--- config.mk ---
export PLATFORM = asap7
export DESIGN_NAME = dec16_timer
export DESIGN_NICKNAME = d
export VERILOG_FILES = /design/src/rtl/dec16_timer.sv
export SDC_FILE = /design/constraint.sdc
export NUM_CORES = 1
export LEC_CHECK = 0
export BUFFER_PORTS_ARGS = -buffer_cell BUFx4_ASAP7_75t_R
export CORE_MARGIN = 0.75
export CORE_UTILIZATION = 29
export CORNER = TC
export CTS_CLUSTER_DIAMETER = 5
export DETAILED_ROUTE_END_ITERATION = 10
export PLACE_DENSITY_LB_ADDON = 0.05
export SETUP_SLACK_MARGIN = 20.0
export SKIP_CTS_REPAIR_TIMING = 1
export SLEW_MARGIN = 20
export SYNTH_ARGS = -nofsm -noshare
export SYNTH_HDL_FRONTEND = slang
export SYNTH_SLANG_ARGS = --single-unit
--- constraint.sdc ---
# times in ps, capacitances in fF
create_clock -name clk -period 500 [get_ports clk]
set_clock_uncertainty 20 [all_clocks]
set_input_delay 0 -clock clk [delete_from_list [all_inputs] [get_ports clk]]
set_output_delay 0 -clock clk [all_outputs]
set_load 10 [all_outputs]
--- src/rtl/dec16_timer.sv ---
// -----------------------------------------------------------------------------
// dec16_timer
//
// 16-bit loadable countdown timer. A reload register and the counter are
// written together by `load`. While running, each cycle with `tick_en` high
// decrements the counter. The edge that takes the counter from 1 to 0 is the
// terminal tick, and `done` is high for the following cycle. With
// `auto_reload` set and a non-zero reload value, the counter is refilled on
// the terminal tick and keeps running. This gives a periodic interval source.
//
// Ports
//   clk          in   rising-edge clock
//   rst_n        in   asynchronous active-low reset
//   load         in   write load_val into reload register and counter
//   load_val     in   [WIDTH-1:0] value to load
//   start        in   IDLE -> RUN request (zero count: immediate done pulse)
//   stop         in   RUN -> IDLE request, count freezes
//   auto_reload  in   on terminal tick, reload and keep running
//   tick_en      in   decrement qualifier, only looked at in RUN
//   count        out  [WIDTH-1:0] current counter value (registered)
//   busy         out  high while in RUN; this is the FSM state itself
//   done         out  one-cycle pulse after the terminal tick (registered)
//
// Control inputs are level-sampled on every rising edge. There is no
// handshake. Priority per edge: reset, load, stop, start, tick.
// -----------------------------------------------------------------------------
module dec16_timer #(
    parameter int WIDTH = 16
) (
    input  logic             clk,
    input  logic             rst_n,
    input  logic             load,
    input  logic [WIDTH-1:0] load_val,
    input  logic             start,
    input  logic             stop,
    input  logic             auto_reload,
    input  logic             tick_en,
    output logic [WIDTH-1:0] count,
    output logic             busy,
    output logic             done
);

    typedef enum logic {
        ST_IDLE = 1'b0,
        ST_RUN  = 1'b1
    } state_t;

    localparam logic [WIDTH-1:0] ZERO = '0;
    localparam logic [WIDTH-1:0] ONE  = {{(WIDTH-1){1'b0}}, 1'b1};

    state_t           state_q, state_d;
    logic [WIDTH-1:0] count_q, count_d;
    logic [WIDTH-1:0] reload_q, reload_d;
    logic             done_q, done_d;

    always_comb begin
        state_d  = state_q;
        count_d  = count_q;
        reload_d = reload_q;
        done_d   = 1'b0;

        if (load) begin
            // A load overrides any tick on this edge. No decrement and no done.
            // stop/start still steer the state. A start uses the value being
            // loaded to decide whether there is anything to run.
            count_d  = load_val;
            reload_d = load_val;
            if (stop) begin
                state_d = ST_IDLE;
            end else if (start && state_q == ST_IDLE && load_val != ZERO) begin
                state_d = ST_RUN;
            end
        end else if (stop) begin
            // stop beats start. In IDLE this leaves everything as is.
            state_d = ST_IDLE;
        end else if (start && state_q == ST_IDLE) begin
            if (count_q != ZERO) begin
                state_d = ST_RUN;
            end else begin
                // Zero-length interval: complete immediately.
                done_d = 1'b1;
            end
        end else if (state_q == ST_RUN && tick_en) begin
            if (count_q > ONE) begin
                count_d = count_q - ONE;
            end else if (count_q == ONE) begin
                done_d = 1'b1;
                if (auto_reload && reload_q != ZERO) begin
                    count_d = reload_q;
                end else begin
                    count_d = ZERO;
                    state_d = ST_IDLE;
                end
            end
            // The counter can be at zero in RUN after a load of zero. It then
            // holds at zero, because the counter never wraps.
        end
    end

    always_ff @(posedge clk or negedge rst_n) begin
        if (!rst_n) begin
            state_q  <= ST_IDLE;
            count_q  <= ZERO;
            reload_q <= ZERO;
            done_q   <= 1'b0;
        end else begin
            state_q  <= state_d;
            count_q  <= count_d;
            reload_q <= reload_d;
            done_q   <= done_d;
        end
    end

    assign count = count_q;
    assign busy  = (state_q == ST_RUN);
    assign done  = done_q;

endmodule

# After elaboration in Yosys (flattened, before gate mapping)

Index checks and enable logic that the tools add are counted.

Order comparisons: 1
Shift operators: 0
Add/subtract/negate cells: 1
Multiplexer cells: 24
Multipliers: 0
Equal/unequal tests: 7
Bitwise logic cells: 1
Div/mod/pow operators: 0
Reductions and logical operators: 13

Operator list:

| operator              | count |
|---|---|
| $mux 16               | 7 |
| $reduce_bool 16->1    | 3 |
| $mux 1                | 17 |
| $eq 16x1->1 const B   | 1 |
| $gt 16x1->1 const B   | 1 |
| $sub 16x1->16 const B | 1 |
| $ne 4x4->1 const B    | 2 |
| $reduce_bool 4->1     | 2 |
| $reduce_and 6->1      | 1 |
| $logic_and 1x1->1     | 4 |
| $ne 2x2->1 const B    | 2 |
| $ne 4x3->1 const B    | 1 |
| $reduce_and 4->1      | 1 |
| $ne 3x1->1 const B    | 1 |
| $reduce_bool 3->1     | 1 |
| $reduce_bool 2->1     | 1 |
| $not 1->1             | 1 |

Output and inout bits: 18
RAM bits: 0
Memories: 0
Bits in registers: 34
Input port bits: 23
Word-level logic and storage cells: 51
Bits in latches: 0
Bits in read-only memories: 0

# Longest topological paths before layout

Gate-level depths: netlist of run 1.

Depth after elaboration: 9
Depth in mapped cells: 8
Gate-level depth less buffers: 5

# Least setup slack after synthesis of run 1

No wires, ideal clock.

Kind: reg-to-reg
Start: register count_q[8], in the netlist count[8]
End: register count_q[13], in the netlist count[13]
Stages on the path, launching flop included: 8
Buffers on the path: 2
Arrival: 276.9 ps
Data required time: 456.5 ps
Setup slack: 179.6 ps
Library setup time: 23.5 ps
Period minus slack after synthesis: 320.4 ps
Path through: DFFASRHQNx1 > AND4x1 > BUFx3 > AND4x2 > OA211x2 > BUFx2 > AO211x2 > AO32x1

Word-level cells in the longest chain between the ends: 6
Elaborated cells on any way between the ends: 10
Classes of those cells: 1 x add/sub; 1 x order compare; 1 x eq/ne; 5 x mux; 2 x reduce/logical

Ends and longest elaborated chain:

| item                                         | line   | source |
|---|---|---|
| start, declared                              | 52     | `logic [WIDTH-1:0] count_q, count_d;` |
| start signal, assigned                       | 108    | `count_q <= count_d;` |
| $sub 16x1->16 or $gt 16x1->1 (tied branches) | 85, 84 |  |
| $mux 16                                      | 84     | `if (count_q > ONE) begin` |
| $mux 16                                      | 83     | `end else if (state_q == ST_RUN && tick_en) begin` |
| $mux 16                                      | 76     | `end else if (start && state_q == ST_IDLE) begin` |
| $mux 16                                      | 73     | `end else if (stop) begin` |
| $mux 16                                      | 62     | `if (load) begin` |

Several ways; a longest one is shown, not always the timed one. The select of a mux whose other input is x is not followed.
A chain may end at the register's enable or synchronous reset.

# Worst setup path in the final report of run 1

Start: register count_q[1], in the netlist count[1]
End: register count_q[14], in the netlist count[14]

The elaborated chain is that of the path after synthesis.

==> results.toml, run 1 <==
[status]
status = "completed"

[logic_synthesis]
synth_area_leaders = "DFFASRHQNx1 39%, AO21x1 4.7%, INVx1 4.6%"
ys_warn_count = 1
synth_comb_area_leader = "simple AND/OR/NAND/NOR gates"
syn_area_um2 = 33.2
syn_avg_cell_area_um2 = 0.135
async_reset_ff_share_pct = 100
ys_ff_latch = 34
synth_compound_area_share_pct = 22.9
synthFlopType = "DFFASRHQNx1"
synth.distinct_cells = 38
synth_top_area_share_pct = 38.9
syn_inst = 245
synth-xor-area-share_pct = 3.38
yosysTopAreaCell = "DFFASRHQNx1"
synthSimpleGateAreaFrac_pct = 24.6
synth_top_cells_by_count = "35 x INVx1, 34 x DFFASRHQNx1, 18 x AO21x1"
synth.most_common_cell = "INVx1"
seq_area_frac_synth_pct = 38.9
synth_fa_ha_area_share_pct = 0

[job]
maxCapViolCount = 0

[cells_and_area]
antenna_cells = 0
utilization_pct = 40.1
drive_gt1_share_pct = 43.5
nNetsFinal = 397
regArea_um2 = 12.9
fin_area_um2 = 45.0
multiInputGateArea_um2 = 16.9
area_growth_pct = 35.6
fill_cells = 618

[worst_setup_path]
worstSetupPathType = "register to register"
end_kind = "register"
setup.worst_path.start_class = "register"
slowest_stage = "DFFASRHQNx1"
worstPathRequired_ps = 533
path_cells = "AND4x1, AND4x2, OAI21x1, OA211x2, AO221x2, BUFx2"
cp.arrival_ps = 438
reg2reg_from = "count[1]"
critical_path.max_fanout = 12
path_buf_inv = 1
crit_path_start = "count[1]"
path_delay_family = "compound AO/OA/AOI/OAI gates"
cpPeakStageDelay_ps = 93

[power_and_ir_drop]
powerDensity_nw_per_um2 = 5360
leakage_nw = 30.8
ir_drop_v = 0.00157

[timing]
hold_violations = 0
min_period_over_period_pct = 81.0
final.min_clock_period_ps = 405
postLayoutSetupSlackWorst_ps = 94.9
whs_ps = 1.52
setup-violations-final = 0
fmax_mhz = 2470
tightest_slew_ps = 162
final.setup.tns_ps = 0
report.final.slew_viol_count = 0
slew_headroom_pct = 49.3
rsz0062_at_grt = "no"

[die]
die_w_um = 12.2
ios = 41
core-area_um2 = 112
start_util_pct = 29.6
rows = 39
dieHeight_um = 12.2
fp.dieArea_um2 = 149

[detailed_routing]
wire_per_inst_um = 2.06
ant_nets = 0
drc = 0
drtPass1Iterations = 4
drtIter0Drc = 106
via_per_inst = 6.49
vias = 2940
routed_wl_um = 932

[cts]
cts.sink_count = 34
cts_tree = "done"
cts.path.max_buffers = 2
clockRootBuffer = "BUFx4"
h-tree-depth = 2
clk_latency_ps = 57
clk_pin_slew_worst_paths_ps = 23
cts-buffers-inserted = 5

[min_path]
min_from = "load_val[3]"
hp-class = "primary input to register"

[place]
io_buffers = 40
dp_worst_setup_slack_ps = 119
hpwlAfterDp_um = 644
routabilityCongestion = 0.542
dpl_cell_area_um2 = 39.3

[global_route]
track_usage_pct = 7.36
grt_pass1_vias = 2400
globalRouteOverflowTotal = 0
grt_max_degree = 40
grt_pass1_wl_um = 1330
## flip-flops by register name, summed over array words and instances (netlist names)
| register | count |
|---|---|
| busy | 1 |
| count | 16 |
| done | 1 |
| reload_q | 16 |
## per-stage QoR
step	std cells	power, mW
2_1_floorplan	278	0.149
3_3_place_gp	380	0.169
3_5_place_dp	380	0.169
4_1_cts	388	0.233
5_1_grt	453	0.249
6_report	453	0.241
## routing by layer
metal  track usage (%)  routed length, um
M6                   0                  0
M7                   0                  0
M5                2.22                 24
M4                2.11                 62
M3                13.9                446
M2                17.8                397
## path summary, 6_finish.rpt
path                               end  slack, ps  cells after the start
setup / recovery             count[14]         95                      6
hold / removal             reload_q[3]          2                      5
setup reg to reg             count[14]         95                      6
hold reg to reg               count[7]         56                      2
max in group asynchronous  reload_q[4]        421                      4
min in group asynchronous     count[9]          2                      4
## worst min-delay path, stage by stage
cell    delay, ps
BUFx2          15
BUFx4          24
BUFx2          18
AND2x2         19
AO21x1         18
## layout by cell type (no fill, tap or decap), types with 2 or more instances in the layout
master	count
AND2x2	8
AND3x1	12
AND4x1	8
AND4x2	7
AND5x1	3
AO21x1	18
AO221x1	6
AO22x1	2
AO32x1	7
AOI21x1	3
BUFx2	66
BUFx4	45
DFFASRHQNx1	34
INVx1	35
NAND2x1	11
NAND3x1	3
NOR2x1	11
OA211x2	5
OA21x2	11
OAI21x1	6
OAI22x1	4
OR2x2	7
OR3x1	8
OR4x1	3
OR5x1	2
TIEHIx1	34
XNOR2x2	6
## kinds of logic after synthesis
| kind of cell | count (synthesis) |
|---|---|
| buffers and inverters | 53 |
| AND/OR/NAND/NOR | 84 |
| AO/OA/AOI/OAI | 66 |
| XOR/XNOR | 7 |
| other | 1 |
| flip-flops | 34 |
## final cells by class
cell class	instances	area share, %
Multi-Input combinational cell	157	37.5
Sequential cell	34	28.7
Timing Repair Buffer	106	19.8
Tap cell	78	5.06
Inverter	36	3.53
Tie cell	34	3.31
Clock buffer	8	2.14
## power breakdown
part / total (mW) / switching, mW / internal [mW]
Clock: 0.0641 / 0.0291 / 0.0350
Combinational: 0.0907 / 0.0500 / 0.0406
Sequential: 0.0862 / 0.0109 / 0.0753
No activity file was read; power rests on OpenSTA's default activity.
==> run 2: changes to the inputs <==
clock period = 400 ps   (was 500 ps; I/O delays follow)
==> run 2 against run 1 <==
Compared with the run above: flip-flop and latch count unchanged; wire length is 0.43% higher; sequential share of layout area up 0.37 points; combinational power grew 27%; clock-buffer cell count shrank 1; first-iteration DRC count fell by 38%; fmax rose by 16%; design area fell by 1.3%; final cell count fell by 1.3%; core utilization shrank 0.51 points; register-to-register slack got worse by 45 ps; setup slack worse by 45 ps.
==> results.toml, run 2 (synthesized netlist as in run 1, its figures left out) <==
[die]
die_w_um = 12.2
fp.dieArea_um2 = 149
rows = 39
ios = 41
start_util_pct = 29.6
core-area_um2 = 112
dieHeight_um = 12.2

[worst_setup_path]
slowest_stage = "DFFASRHQNx1"
reg2regPathDepth = 6
path_delay_family = "simple AND/OR/NAND/NOR gates"
worstSetupPathType = "register to register"
critical_path.max_fanout = 12
path_cells = "AND4x1, AND4x2, BUFx3, AND3x1, OR3x1, AO32x1"
cp.arrival_ps = 369
end_kind = "register"
path_depth = 6
setup.worst_path.start_class = "register"
worstPathRequired_ps = 419
path_buf_inv = 1
cpPeakStageDelay_ps = 76

[place]
routabilityCongestion = 0.553
dp_worst_setup_slack_ps = 52.1
dp_cells = 387
io_buffers = 40
hpwlAfterDp_um = 669

[detailed_routing]
vias = 2858
drtIter0Drc = 66
wire_per_inst_um = 2.09
drc = 0
drtPass1Iterations = 3
via_per_inst = 6.39
routed_wl_um = 936
ant_nets = 0

[timing]
whs_ps = 1.75
min_period_over_period_pct = 87.4
rsz0062_at_grt = "no"
slew_headroom_pct = 50.5
report.final.slew_viol_count = 0
hold_violations = 0
final.setup.tns_ps = 0
final.min_clock_period_ps = 350
postLayoutSetupSlackWorst_ps = 50.3
fmax_mhz = 2860
setup-violations-final = 0
tightest_slew_ps = 158

[cts]
h-tree-depth = 2
cts.sink_count = 34
cts.path.max_buffers = 2
clk_latency_ps = 56
clk_pin_slew_worst_paths_ps = 19
cts-buffers-inserted = 5
clockRootBuffer = "BUFx4"
cts_tree = "done"

[min_path]
hp-class = "primary input to asynchronous set/reset pin"

[cells_and_area]
drive_gt1_share_pct = 42.5
area_growth_pct = 33.8
layout_commonest_cell = "BUFx2"
antenna_cells = 0
fill_cells = 605
nNetsFinal = 392
mostFrequentLayoutCells = "55 x BUFx2, 45 x BUFx4, 35 x INVx1"
fin_cells = 447

[power_and_ir_drop]
p_seq_share_pct = 37.5
p_clk_share_pct = 21.5
ir_drop_v = 0.00211
power.share.switching_pct = 38.9
p_int_uw = 172
power.combinational.fraction_pct = 41.0
powerDensity_nw_per_um2 = 6340
leakage_nw = 30.4
switchingPower_uw = 109

[status]
status = "completed"

[global_route]
grt_max_degree = 39
grt_pass1_wl_um = 1360
track_usage_pct = 7.50
globalRouteOverflowTotal = 0
grt_pass1_vias = 2447

[job]
maxCapViolCount = 0
## run 2: worst paths after layout
check / startpoint / endpoint / slack (ps)
setup / recovery: count[8] / count[10] / 50
hold / removal: rst_n / reload_q[11] / 2
setup reg to reg: count[8] / count[10] / 50
hold reg to reg: reload_q[1] / reload_q[1] / 43
max in group asynchronous: rst_n / reload_q[5] / 324
min in group clk: load_val[3] / reload_q[3] / 2
## run 2: final cells by class
| type | count | area, um2 | area share, % |
|---|---|---|---|
| Clock buffer | 7 | 0.656 | 1.48 |
| Inverter | 36 | 1.59 | 3.58 |
| Multi-Input combinational cell | 157 | 16.9 | 38.0 |
| Sequential cell | 34 | 12.9 | 29.0 |
| Tap cell | 78 | 2.27 | 5.12 |
| Tie cell | 34 | 1.49 | 3.35 |
| Timing Repair Buffer | 101 | 8.65 | 19.5 |
## run 2: power groups by stage
stage	Clock (mW)	Sequential, mW	Combinational [mW]
6_report	0.0606	0.106	0.115
5_1_grt	0.0660	0.107	0.120
4_1_cts	0.0622	0.106	0.107
3_5_place_dp	0	0.108	0.106
3_3_place_gp	0	0.108	0.106
2_1_floorplan	0	0.105	0.0808
## run 2: tightest hold or removal path: cells and delay by family
family	cells	cell delay (ps)
buf+inv	4	117
## run 2: per-stage QoR
stage	power (mW)	instance area [um2]	utilization, %
4_1_cts	0.274	40.5	36.2
3_5_place_dp	0.214	39.9	35.6
2_1_floorplan	0.186	34.6	-
3_3_place_gp	0.214	39.9	35.6
6_report	0.282	44.4	39.6
5_1_grt	0.293	44.4	39.6
## run 2: routing by layer
metal  track usage, %  wire [um]  vias up
M1                  -          -     1078
M2               18.3        408     1604
M3               14.3        443      148
M4               2.03         60       28
M5               1.97         23        0
M6                  0          0        0
M7                  0          0        -
==> run 3: changes to the inputs <==
CTS_BUF_LIST = BUFx8_ASAP7_75t_R   (was not set)
SLEW_MARGIN = 15   (was 20)
==> run 3 against run 2 <==
Compared with the run above: the flow now finishes with violations (negative hold slack); setup slack got worse by 0.074 ps; wire length decreased by 0.32%; die area unchanged; largest power group unchanged; highest routed layer unchanged.
==> results.toml, run 3 (synthesized netlist as in run 1, its figures left out) <==
[global_route]
globalRouteOverflowTotal = 0
grt_pass1_vias = 2450
track_usage_pct = 7.53
grt_pass1_wl_um = 1360
grt_max_degree = 39

[cells_and_area]
nNetsFinal = 387
fin_area_um2 = 44.3
drive_gt1_share_pct = 41.2
fin_cells = 442
layout_commonest_cell = "BUFx2"
utilization_pct = 39.6
area_growth_pct = 33.7
fill_cells = 604
mostFrequentLayoutCells = "48 x BUFx2, 40 x BUFx4, 37 x INVx1"
antenna_cells = 0

[timing]
rsz0062_at_grt = "no"
whs_ps = -4.50
slew_headroom_pct = 49.8
tightest_slew_ps = 161
final.min_clock_period_ps = 350
setup-violations-final = 0
report.final.slew_viol_count = 0
min_period_over_period_pct = 87.4
hold_violations = 8
postLayoutSetupSlackWorst_ps = 50.2
final.setup.tns_ps = 0
fmax_mhz = 2860

[worst_setup_path]
critical_path.max_fanout = 12
slowest_stage = "AND4x2"
path_buf_inv = 0
setup.worst_path.start_class = "register"
timing.rr.end = "count[12]"
cpPeakStageDelay_ps = 74
reg2reg_setup_slack_ps = 50
worstPathRequired_ps = 422
path_delay_family = "simple AND/OR/NAND/NOR gates"
cp.arrival_ps = 372
reg2reg_from = "count[8]"
end_kind = "register"
worstSetupPathType = "register to register"
reg2regPathDepth = 5
path_cells = "AND4x1, AND4x2, NOR2x1, AO222x2, OA21x2"

[detailed_routing]
drc = 0
ant_nets = 0
vias = 2861
wl_m2_um = 417
drtIter0Drc = 68
wl_m4_um = 53
dr_wl_m3_um = 435
routed_wl_um = 933
drtPass1Iterations = 4
via_per_inst = 6.47
wire_per_inst_um = 2.11

[die]
start_util_pct = 29.6
ios = 41
die_w_um = 12.2
dieHeight_um = 12.2
core-area_um2 = 112
fp.dieArea_um2 = 149
rows = 39

[cts]
cts.sink_count = 34
cts.path.max_buffers = 2
cts_tree = "done"
clk_pin_slew_worst_paths_ps = 14
cts-buffers-inserted = 5
clockRootBuffer = "BUFx8"
clk_latency_ps = 48
h-tree-depth = 2

[place]
dpl_cell_area_um2 = 39.9
routabilityCongestion = 0.553
dp_cells = 387
io_buffers = 40
hpwlAfterDp_um = 669
dp_worst_setup_slack_ps = 52.1

[power_and_ir_drop]
switchingPower_uw = 111
p_clk_share_pct = 26.2
power.share.switching_pct = 37.2
p_seq_share_pct = 35.5
leakage_nw = 30.5
finalPower_uw = 299
p_int_uw = 188
power.combinational.fraction_pct = 38.3
powerDensity_nw_per_um2 = 6750
ir_drop_v = 0.00216

[status]
status = "finished with violations"
violations = "negative hold slack"

[min_path]
hp-class = "primary input to asynchronous set/reset pin"

[job]
maxCapViolCount = 0
==> run 3: changes by cell type in the layout (fill, tap and decap cells not counted), sizes merged <==
cell | previous run | this run
INV | 36 | 38
BUF | 108 | 101
==> run 3: how the worst max path moves through the flow <==
stage                     startpoint         to  cells past startpoint
after global routing        count[8]  count[12]                      5
after global placement      count[8]  count[10]                      6
after floorplan             count[8]  count[13]                      7
final                       count[8]  count[12]                      5
after CTS                   count[8]  count[10]                      6
after detailed placement    count[8]  count[10]                      6
==> run 3: layout make-up <==
type,count,area (um2),area share (%)
multi-input cells,157,16.9,38.0
flip-flops and latches,34,12.9,29.1
repair buffers,96,8.28,18.7
well taps,78,2.27,5.13
inverters,36,1.59,3.58
tie cells,34,1.49,3.35
clock buffers,5,0.875,1.97
clock inverters,2,0.0875,0.197
==> run 3: power groups by stage <==
stage	logic (mW)	clock network, mW	registers (mW)
3_5_place_dp	0.106	0	0.108
3_3_place_gp	0.106	0	0.108
2_1_floorplan	0.0808	0	0.105
4_1_cts	0.107	0.0797	0.106
5_1_grt	0.119	0.0841	0.107
6_report	0.115	0.0784	0.106
==> run 3: worst min-delay path: cells and delay by family <==
family / cells / cell delay (ps)
buffers and inverters: 3 / 103
==> run 3: routing by layer <==
metal	vias to the layer above	part of all wire, %	GRT usage (%)
M5	0	2.8	2.13
M4	31	5.7	2.03
M7	-	0	0
M3	129	47	14.3
M1	1068	-	-
M6	0	0	0
M2	1633	45	18.4
